<file path="src/rtl/ahb_master_resp_mux.sv">
// Per-master AHB data-phase response path: registers the decoder select at each address-phase
// handshake, muxes the selected slave's response back, and hosts the default (ERROR) slave.
module ahb_master_resp_mux #(
    parameter int NUM_SLAVES = 2,
    parameter int DATA_WIDTH = 32
) (
    input  logic                             i_hclk,
    input  logic                             i_hresetn,
    input  logic [NUM_SLAVES-1:0]            i_hsel,
    input  logic [1:0]                       i_htrans,
    input  logic [NUM_SLAVES*DATA_WIDTH-1:0] i_hrdata_s,
    input  logic [NUM_SLAVES-1:0]            i_hreadyout_s,
    input  logic [NUM_SLAVES-1:0]            i_hresp_s,
    output logic [DATA_WIDTH-1:0]            o_hrdata,
    output logic                             o_hready,
    output logic                             o_hresp
);

    typedef enum logic [1:0] {
        DS_IDLE = 2'b00,
        DS_ERR1 = 2'b01,
        DS_ERR2 = 2'b10
    } ds_state_t;

    ds_state_t                 r_ds_state;
    ds_state_t                 w_ds_state_nxt;
    logic [NUM_SLAVES-1:0]     r_dp_sel;
    logic [NUM_SLAVES-1:0]     w_hsel_pri;
    logic                      w_unmapped_active;
    logic [DATA_WIDTH-1:0]     w_rdata_or;
    logic                      w_rdy_or;
    logic                      w_resp_or;

    // Keep only the lowest-index select; x & -x isolates the lowest set bit.
    function automatic logic [NUM_SLAVES-1:0] prio_lowest(input logic [NUM_SLAVES-1:0] sel);
        prio_lowest = sel & (~sel + {{(NUM_SLAVES-1){1'b0}}, 1'b1});
    endfunction

    assign w_hsel_pri        = prio_lowest(i_hsel);
    assign w_unmapped_active = (i_hsel == {NUM_SLAVES{1'b0}}) && i_htrans[1];

    // Data-phase select register, loaded on every address-phase handshake
    always_ff @(posedge i_hclk or negedge i_hresetn) begin
        if (!i_hresetn) begin
            r_dp_sel <= {NUM_SLAVES{1'b0}};
        end else if (o_hready) begin
            r_dp_sel <= w_hsel_pri;
        end
    end

    // Default-slave state register
    always_ff @(posedge i_hclk or negedge i_hresetn) begin
        if (!i_hresetn) begin
            r_ds_state <= DS_IDLE;
        end else begin
            r_ds_state <= w_ds_state_nxt;
        end
    end

    // Default-slave next state; a capture only occurs while o_hready is high
    always_comb begin
        w_ds_state_nxt = DS_IDLE;
        case (r_ds_state)
            DS_IDLE: begin
                if (o_hready && w_unmapped_active) begin
                    w_ds_state_nxt = DS_ERR1;
                end else begin
                    w_ds_state_nxt = DS_IDLE;
                end
            end
            DS_ERR1: w_ds_state_nxt = DS_ERR2;
            DS_ERR2: begin
                if (w_unmapped_active) begin
                    w_ds_state_nxt = DS_ERR1;
                end else begin
                    w_ds_state_nxt = DS_IDLE;
                end
            end
            default: w_ds_state_nxt = DS_IDLE;
        endcase
    end

    // AND-OR mux of slave responses; r_dp_sel is one-hot or zero
    always_comb begin
        w_rdata_or = {DATA_WIDTH{1'b0}};
        w_rdy_or   = 1'b0;
        w_resp_or  = 1'b0;
        for (int k = 0; k < NUM_SLAVES; k++) begin
            w_rdata_or = w_rdata_or | (i_hrdata_s[k*DATA_WIDTH +: DATA_WIDTH] & {DATA_WIDTH{r_dp_sel[k]}});
            w_rdy_or   = w_rdy_or  | (i_hreadyout_s[k] & r_dp_sel[k]);
            w_resp_or  = w_resp_or | (i_hresp_s[k] & r_dp_sel[k]);
        end
    end

    // Response to master: default-slave ERROR, selected slave, or zero-wait OKAY
    always_comb begin
        o_hready = 1'b1;
        o_hresp  = 1'b0;
        o_hrdata = {DATA_WIDTH{1'b0}};
        case (r_ds_state)
            DS_ERR1: begin
                o_hready = 1'b0;
                o_hresp  = 1'b1;
            end
            DS_ERR2: begin
                o_hready = 1'b1;
                o_hresp  = 1'b1;
            end
            default: begin
                if (r_dp_sel != {NUM_SLAVES{1'b0}}) begin
                    o_hready = w_rdy_or;
                    o_hresp  = w_resp_or;
                    o_hrdata = w_rdata_or;
                end else begin
                    o_hready = 1'b1;
                    o_hresp  = 1'b0;
                    o_hrdata = {DATA_WIDTH{1'b0}};
                end
            end
        endcase
    end

endmodule

</file>
<file path="config.mk">
export PLATFORM = asap7
export DESIGN_NAME = ahb_master_resp_mux
export DESIGN_NICKNAME = d
export VERILOG_FILES = /design/src/rtl/ahb_master_resp_mux.sv
export SDC_FILE = /design/constraint.sdc
export NUM_CORES = 1
export LEC_CHECK = 0
export BUFFER_PORTS_ARGS = -buffer_cell BUFx2_ASAP7_75t_R
export CORE_UTILIZATION = 39
export CORNER = WC
export CTS_BUF_LIST = BUFx4_ASAP7_75t_R
export DETAILED_ROUTE_END_ITERATION = 7
export PLACE_DENSITY = 0.9
export SYNTH_ARGS = -nofsm -noshare
export SYNTH_HDL_FRONTEND = slang
export SYNTH_SLANG_ARGS = --single-unit
</file>
<file path="constraint.sdc">
# times in ps, capacitances in fF
create_clock -name i_hclk -period 810 [get_ports i_hclk]
set_input_delay 162 -clock i_hclk [delete_from_list [all_inputs] [get_ports i_hclk]]
set_output_delay 162 -clock i_hclk [all_outputs]
set_load 2 [all_outputs]
</file>
# [Word level (Yosys, flattened, before mapping)]
# Cells that the tools add are included.
# W data, S select, Z words.
[word_totals] ff_bits=4 inputBits=74 output_inout_bits=34
[classes] addsub=1 eq_ne=2 n_mux=9 bitwise=11 n_reduce_logical=6
[op_table] cell="$and A32 B32 Y32" count=2
[op_table] cell="$mux W32" count=2
[op_table] cell="$or A32 B32 Y32" count=1
[op_table] cell="$pmux W2 S3" count=1
[op_table] cell="$mux W1" count=5
[op_table] cell="$and A1 B1 Y1" count=4
[op_table] cell="$logic_not A2 Y1" count=2
[op_table] cell="$add A2 B1 Y2 const B" count=1
[op_table] cell="$and A2 B2 Y2" count=1
[op_table] cell="$eq A2 B1 Y1 const B" count=1
[op_table] cell="$eq A2 B2 Y1 const B" count=1
[op_table] cell="$logic_and A1 B1 Y1" count=2
[op_table] cell="$not A2 Y2" count=1
[op_table] cell="$or A1 B1 Y1" count=2
[op_table] cell="$pmux W1 S2" count=1
[op_table] cell="$reduce_bool A2 Y1" count=1
[op_table] cell="$reduce_or A2 Y1" count=1

# [Longest topological paths before layout]
# Gate-level depths: netlist of the first run.
[logic_depth] word_depth=7 ltp_mapped=6 ltp_nobuf=6

# [Worst setup path before layout of the first run]
# Ideal clock, no wire load.
[synth_path] path_type="reg2out" start="register r_ds_state[0]" end="output o_hrdata[0]" arrival_ps=274.6 setup_slack_ps=373.4 path_stages_with_launch=7 path_buffers=1 path_cell_list="DFFASRHQNx1 INVx1 NAND2x1 INVx2 NOR2x1 BUFx2 AND2x2"
[synth_via] elab_chain_len=3
[synth_lines] element="start: declaration" line="25" rtl="ds_state_t r_ds_state;"
[synth_lines] element="start signal: assignment" line="56" rtl="r_ds_state <= w_ds_state_nxt;"
[synth_lines] element="$eq A2 B2 Y1 or $eq A2 B1 Y1 (tied branches)" line="100" rtl="case (r_ds_state)"
[synth_lines] element="$reduce_or A2 Y1 (no source line) (*)"
[synth_lines] element="$mux W32 (*)" line="100"
[synth_lines] element="end: declaration" line="14" rtl="output logic [DATA_WIDTH-1:0] o_hrdata,"
# Mark *: on every way between the ends. The rest lies on a longest branch, timed or not.

# [Final worst setup path of the first run]
[layout_path] start="register r_ds_state[0]" end="output o_hrdata[24]"
# The elaborated chain is that of the path after synthesis.

==> impl_metrics.yaml, run 1 <==
clock_network:
  root_buffer: "BUFx4"
  hold_buffers: 0
  clkTransAtPathRegs_ps: 15
  cts_resized: 0
  clockBufferDepth: 2
  htree_levels: 1
  cts_tree: "done"
  clock_latency_ps: 63
  numCtsBuffers: 3
  postCtsSetupBuffers: 0
  clock_sinks: 4
flow_run:
  maxCapViolations: 0
worst_setup_path:
  max_stage_delay_ps: 96
  crit_slowest_cell: "DFFASRHQNx1"
  criticalPathCategory: "reg -> out"
  cpMostUsedCell: "BUFx2"
  critical_path_arrival_ps: 463
  reg2reg_slack_ps: 415
  cp.required_ps: 648
  crit_path_end_kind: "primary output"
  crit_fanout: 17
  crit_chain: "INVx1, NAND2x1, INVx2, NOR2x1, BUFx2, AND2x2, BUFx2"
  reg2reg_depth: 5
  critPathLaunchType: "flip-flop"
  crit_buf_inv: 4
  cp_num_cells: 7
  crit_family: "buffers and inverters"
detailed_routing:
  route.detailed.drc: 0
  wirelength_um: 420
  viasPerCell: 5.69
  first_pass_iters: 2
  routedWlPerCell_um: 1.72
  ant_nets: 0
  drt_iter0_markers: 19
  num_vias: 1389
cells_and_area:
  multi_input_area_um2: 8.68
  most-common-layout-cells: "BUFx2 (107), AND2x2 (35), AO22x1 (32), INVx1 (5)"
  n_antenna_cell: 0
  final_layout_size_suffix_gt1_frac: 0.738
  final_area_um2: 20.0
  areaGrowthSynthToFinish_pct: 76.8
  regArea_um2: 1.52
  fillCellCount: 159
  nNetsFinal: 282
  mostFrequentLayoutCell: "BUFx2"
logic_synthesis:
  yosysWarnings: 1
  syn-instance-count: 102
  synthDominantCellAreaShare: 0.371
  yosysTopAreaCell: "AO22x1"
  synth.area.top_cells: "AO22x1 (37%), AND2x2 (27%), DFFASRHQNx1 (13%), BUFx2 (5.8%), NOR2x1 (2.3%)"
  yosys.cell_types.count: 19
  syn_area_um2: 11.3
  synth_seq_cells: 4
  synth_seq_area_share: 0.134
  avgSynthCellArea_um2: 0.111
placement:
  dp_hpwl_um: 371
  place_area_um2: 19.7
  place_congestion: 0.523
  io_buffers: 106
die:
  fp-row-count: 19
  dieArea_um2: 54.6
  start_util: 0.413
  die_h_um: 7.39
  core-area_um2: 27.4
  dieWidth_um: 7.39
  io_pins: 108
power:
  p_leak_uw: 0.227
  power.density_mw_per_mm2: 5220
  peakVddDrop_uv: 3070
sta:
  setup-violations-final: 0
  timing.hold.ws_ps: 91.7
  slew_violations: 0
  finalClockSkew_ps: 0.961
  hold_viol: 0
  tightestPinTransition_ps: 142
  slew-limit-headroom: 0.556
  max_freq_ghz: 1.60
  finalCritPeriodShare: 0.771
  fin_tns_setup_ps: 0
  rsz0062_at_grt: "no"
  finalCriticalPeriod_ps: 625
global_routing:
  grt_usage: 0.0943
  grt_pass1_vias: 1402
  overflow: 0
  grt_pass1_wl_um: 641
  grt_max_degree: 36
run_status:
  status: "completed"
worst_hold_path:
  hold_class: "in -> async"
## metrics by stage
step | util | setup slack [ps] | std cells | power, uW
floorplan | - | 373 | 105 | 72.0
global placement | 0.718 | 255 | 241 | 97.0
detailed placement | 0.718 | 251 | 241 | 98.3
CTS | 0.729 | 183 | 244 | 105
global route | 0.729 | 157 | 244 | 109
finish | 0.729 | 185 | 244 | 104
## registers in the layout, indices dropped and copies added (netlist names)
register    flops
r_dp_sel        2
r_ds_state      2
## metal layers
metal  up-vias  part of all wire  routed length (um)  GRT usage
M5           0              0.10                  42     0.0546
M3         128              0.44                 186      0.187
M1         570                 -                   -          -
M4          60              0.16                  66     0.0343
M2         631              0.30                 124      0.186
M7           -                 0                   0          0
M6           0                 0                   0          0
## report_power, final
part	leakage [uW]	internal (uW)	switching, uW
Sequential	0.00831	5.89	1.79
Combinational	0.214	49.0	40.8
Clock	0.00495	5.15	1.71
## worst register-to-register path: cells and delay by family (launching register included)
| family | cells | stage delay, ps |
|---|---|---|
| AOI/OAI and AO/OA | 2 | 115 |
| buffers and inverters | 1 | 75 |
| DFF | 1 | 105 |
| and+or+nand+nor | 2 | 72 |
## path summary, 6_finish.rpt
path,start,end
max in group asynchronous,i_hresetn,r_dp_sel[1]$_DFFE_PN0P_
min in group i_hclk,r_ds_state[1]$_DFF_PN0_,r_ds_state[1]$_DFF_PN0_
min,i_hresetn,r_ds_state[1]$_DFF_PN0_
min reg2reg,r_ds_state[1]$_DFF_PN0_,r_ds_state[1]$_DFF_PN0_
max reg2reg,r_dp_sel[0]$_DFFE_PN0P_,r_dp_sel[1]$_DFFE_PN0P_
max,r_ds_state[0]$_DFF_PN0_,o_hrdata[24]
## final cells by class
type | count | area share
clock buffer | 3 | 0.0153
inverter | 8 | 0.0211
multi-input combinational | 80 | 0.434
sequential | 4 | 0.0758
tap | 38 | 0.0554
tie | 4 | 0.00875
timing repair buffer | 107 | 0.390
## synthesized netlist by cell type, drive strengths merged
| master | number |
|---|---|
| AO211 | 1 |
| NAND2 | 1 |
| BUF | 9 |
| AND2 | 35 |
| AND3 | 1 |
| DFFASRHQN | 4 |
| AO22 | 32 |
| AND5 | 1 |
| TIEHI | 1 |
| NOR2 | 3 |
| OA211 | 1 |
| INV | 8 |
| OR3 | 1 |
| AO21 | 2 |
| OR2 | 1 |
| AO221 | 1 |
## logic make-up after synthesis
group	count (synthesis)	synth area share
AOI/OAI and AO/OA	37	0.432
DFF	4	0.134
other	1	0.00387
and+or+nand+nor	43	0.335
buffers and inverters	17	0.0954
No activity file was read; power rests on OpenSTA's default activity.
==> inputs of run 2 (changes only) <==
Settings changed: CORE_UTILIZATION 39 to 36, PLACE_DENSITY 0.9 to 0.84.
Clock period 810 ps to 635 ps, I/O delays scaled along.
==> run 2 against run 1 <==
  * Utilization down 6.1 points
  * Via count up 2.0%
  * Flip-flop and latch count did not move
  * Largest cell class unchanged
  * Largest power group unchanged
==> impl_metrics.yaml, run 2 (same netlist as run 1, synthesis figures left out) <==
run_status:
  status: "completed"
power:
  peakVddDrop_uv: 3910
  seqPwrFrac: 0.074
  p_switching_uw: 56.3
  combPwrFrac: 0.860
  p_leak_uw: 0.228
  power.density_mw_per_mm2: 6630
  internal_power_uw: 76.7
  clock_power_share: 0.066
  netSwitchingFraction: 0.423
  power_uw: 133
sta:
  max_freq_ghz: 1.75
  setup-violations-final: 0
  slew-limit-headroom: 0.585
  finalCriticalPeriod_ps: 573
  fin_tns_setup_ps: 0
  slew_violations: 0
  finalCritPeriodShare: 0.902
  hold_viol: 0
  rsz0062_at_grt: "no"
  finalClockSkew_ps: 1.05
  tightestPinTransition_ps: 133
worst_setup_path:
  crit_fanout: 19
  max_stage_delay_ps: 98
  criticalPathCategory: "reg -> out"
  cp.required_ps: 508
  critPathLaunchType: "flip-flop"
  critical_path_arrival_ps: 446
  crit_slowest_cell: "DFFASRHQNx1"
  crit_chain: "INVx1, NAND2x1, INVx2, NOR2x1, BUFx3, AND2x2, BUFx2"
  crit_path_end_kind: "primary output"
cells_and_area:
  final_cells: 246
  mostFrequentLayoutCell: "BUFx2"
  n_antenna_cell: 0
  nNetsFinal: 282
  most-common-layout-cells: "BUFx2 (106), AND2x2 (35), AO22x1 (32), INVx1 (5)"
  reg_top3: "r_dp_sel (2), r_ds_state (2)"
  final_area_um2: 20.1
  areaGrowthSynthToFinish_pct: 77.5
  final_layout_size_suffix_gt1_frac: 0.738
  fillCellCount: 176
clock_network:
  numCtsBuffers: 3
  cts_tree: "done"
  root_buffer: "BUFx4"
  clockBufferDepth: 2
  clock_latency_ps: 63
  htree_levels: 1
  postCtsSetupBuffers: 0
  cts_resized: 0
  clkTransAtPathRegs_ps: 15
  clock_sinks: 4
  hold_buffers: 0
detailed_routing:
  viasPerCell: 5.76
  wirelength_um: 411
  drt_iter0_markers: 1
  route.detailed.drc: 0
  ant_nets: 0
  first_pass_iters: 2
  num_vias: 1417
  routedWlPerCell_um: 1.67
die:
  core-area_um2: 30.0
  start_util: 0.377
  dieWidth_um: 7.61
  die_h_um: 7.61
  fp-row-count: 20
  io_pins: 108
  dieArea_um2: 57.9
global_routing:
  grt_pass1_vias: 1462
  grt_usage: 0.0844
  grt_max_degree: 36
  overflow: 0
  grt_pass1_wl_um: 640
placement:
  numPlacedInstances: 243
  place_area_um2: 19.8
  place_congestion: 0.525
  io_buffers: 106
  dp_hpwl_um: 364
worst_hold_path:
  hold_class: "in -> async"
flow_run:
  maxCapViolations: 0
==> run 2: cell types whose count changed in the layout (fill, tap and decap cells not counted) <==
cell   change
BUFx2      -1
BUFx3      +1
==> run 2: layout make-up <==
type | instances | area [um2] | area share
multi-input combinational | 80 | 8.68 | 0.432
timing repair buffer | 107 | 7.81 | 0.389
sequential | 4 | 1.52 | 0.0755
tap | 40 | 1.17 | 0.0581
inverter | 8 | 0.423 | 0.0211
clock buffer | 3 | 0.306 | 0.0153
tie | 4 | 0.175 | 0.00871
==> run 2: critical path: cells and delay by family, from the launching register on <==
family | cells | cell delay (ps)
buf+inv | 4 | 146
flops | 1 | 98
simple gates | 3 | 136
==> run 2: per-stage QoR <==
stage	utilization	hold slack (ps)	setup WS, ps
CTS	0.668	56.5	60.2
finish	0.668	56.7	62.4
global placement	0.658	112	137
floorplan	-	98.8	233
detailed placement	0.658	115	130
global route	0.668	56.4	42.7
==> run 2: path summary, 6_finish.rpt <==
path	startpoint	slack [ps]	depth (start not counted)	to
max in group asynchronous	i_hresetn	566	1	r_dp_sel[0]$_DFFE_PN0P_
hold / removal	i_hresetn	57	1	r_ds_state[1]$_DFF_PN0_
min in group i_hclk	i_hsel[0]	100	2	r_dp_sel[0]$_DFFE_PN0P_
hold reg to reg	r_ds_state[1]$_DFF_PN0_	115	2	r_ds_state[1]$_DFF_PN0_
setup reg to reg	r_dp_sel[0]$_DFFE_PN0P_	243	5	r_dp_sel[1]$_DFFE_PN0P_
setup / recovery	r_ds_state[0]$_DFF_PN0_	62	7	o_hrdata[26]
==> run 2: routing by layer <==
metal | wire [um] | part of all wire | GRT usage | vias up
M3 | 170 | 0.41 | 0.148 | 133
M6 | 0 | 0 | 0 | 0
M4 | 54 | 0.13 | 0.0285 | 61
M1 | - | - | - | 570
M5 | 51 | 0.12 | 0.0662 | 0
M2 | 135 | 0.33 | 0.177 | 653
M7 | 0 | 0 | 0 | -
==> run 2: power by group through the flow <==
stage               combinational, uW  clock [uW]  sequential [uW]
global route                      120        9.12             9.97
CTS                               115        8.86             9.86
detailed placement                115           0             9.92
global placement                  114           0             9.81
finish                            115        8.76             9.86
floorplan                        82.1           0             9.72
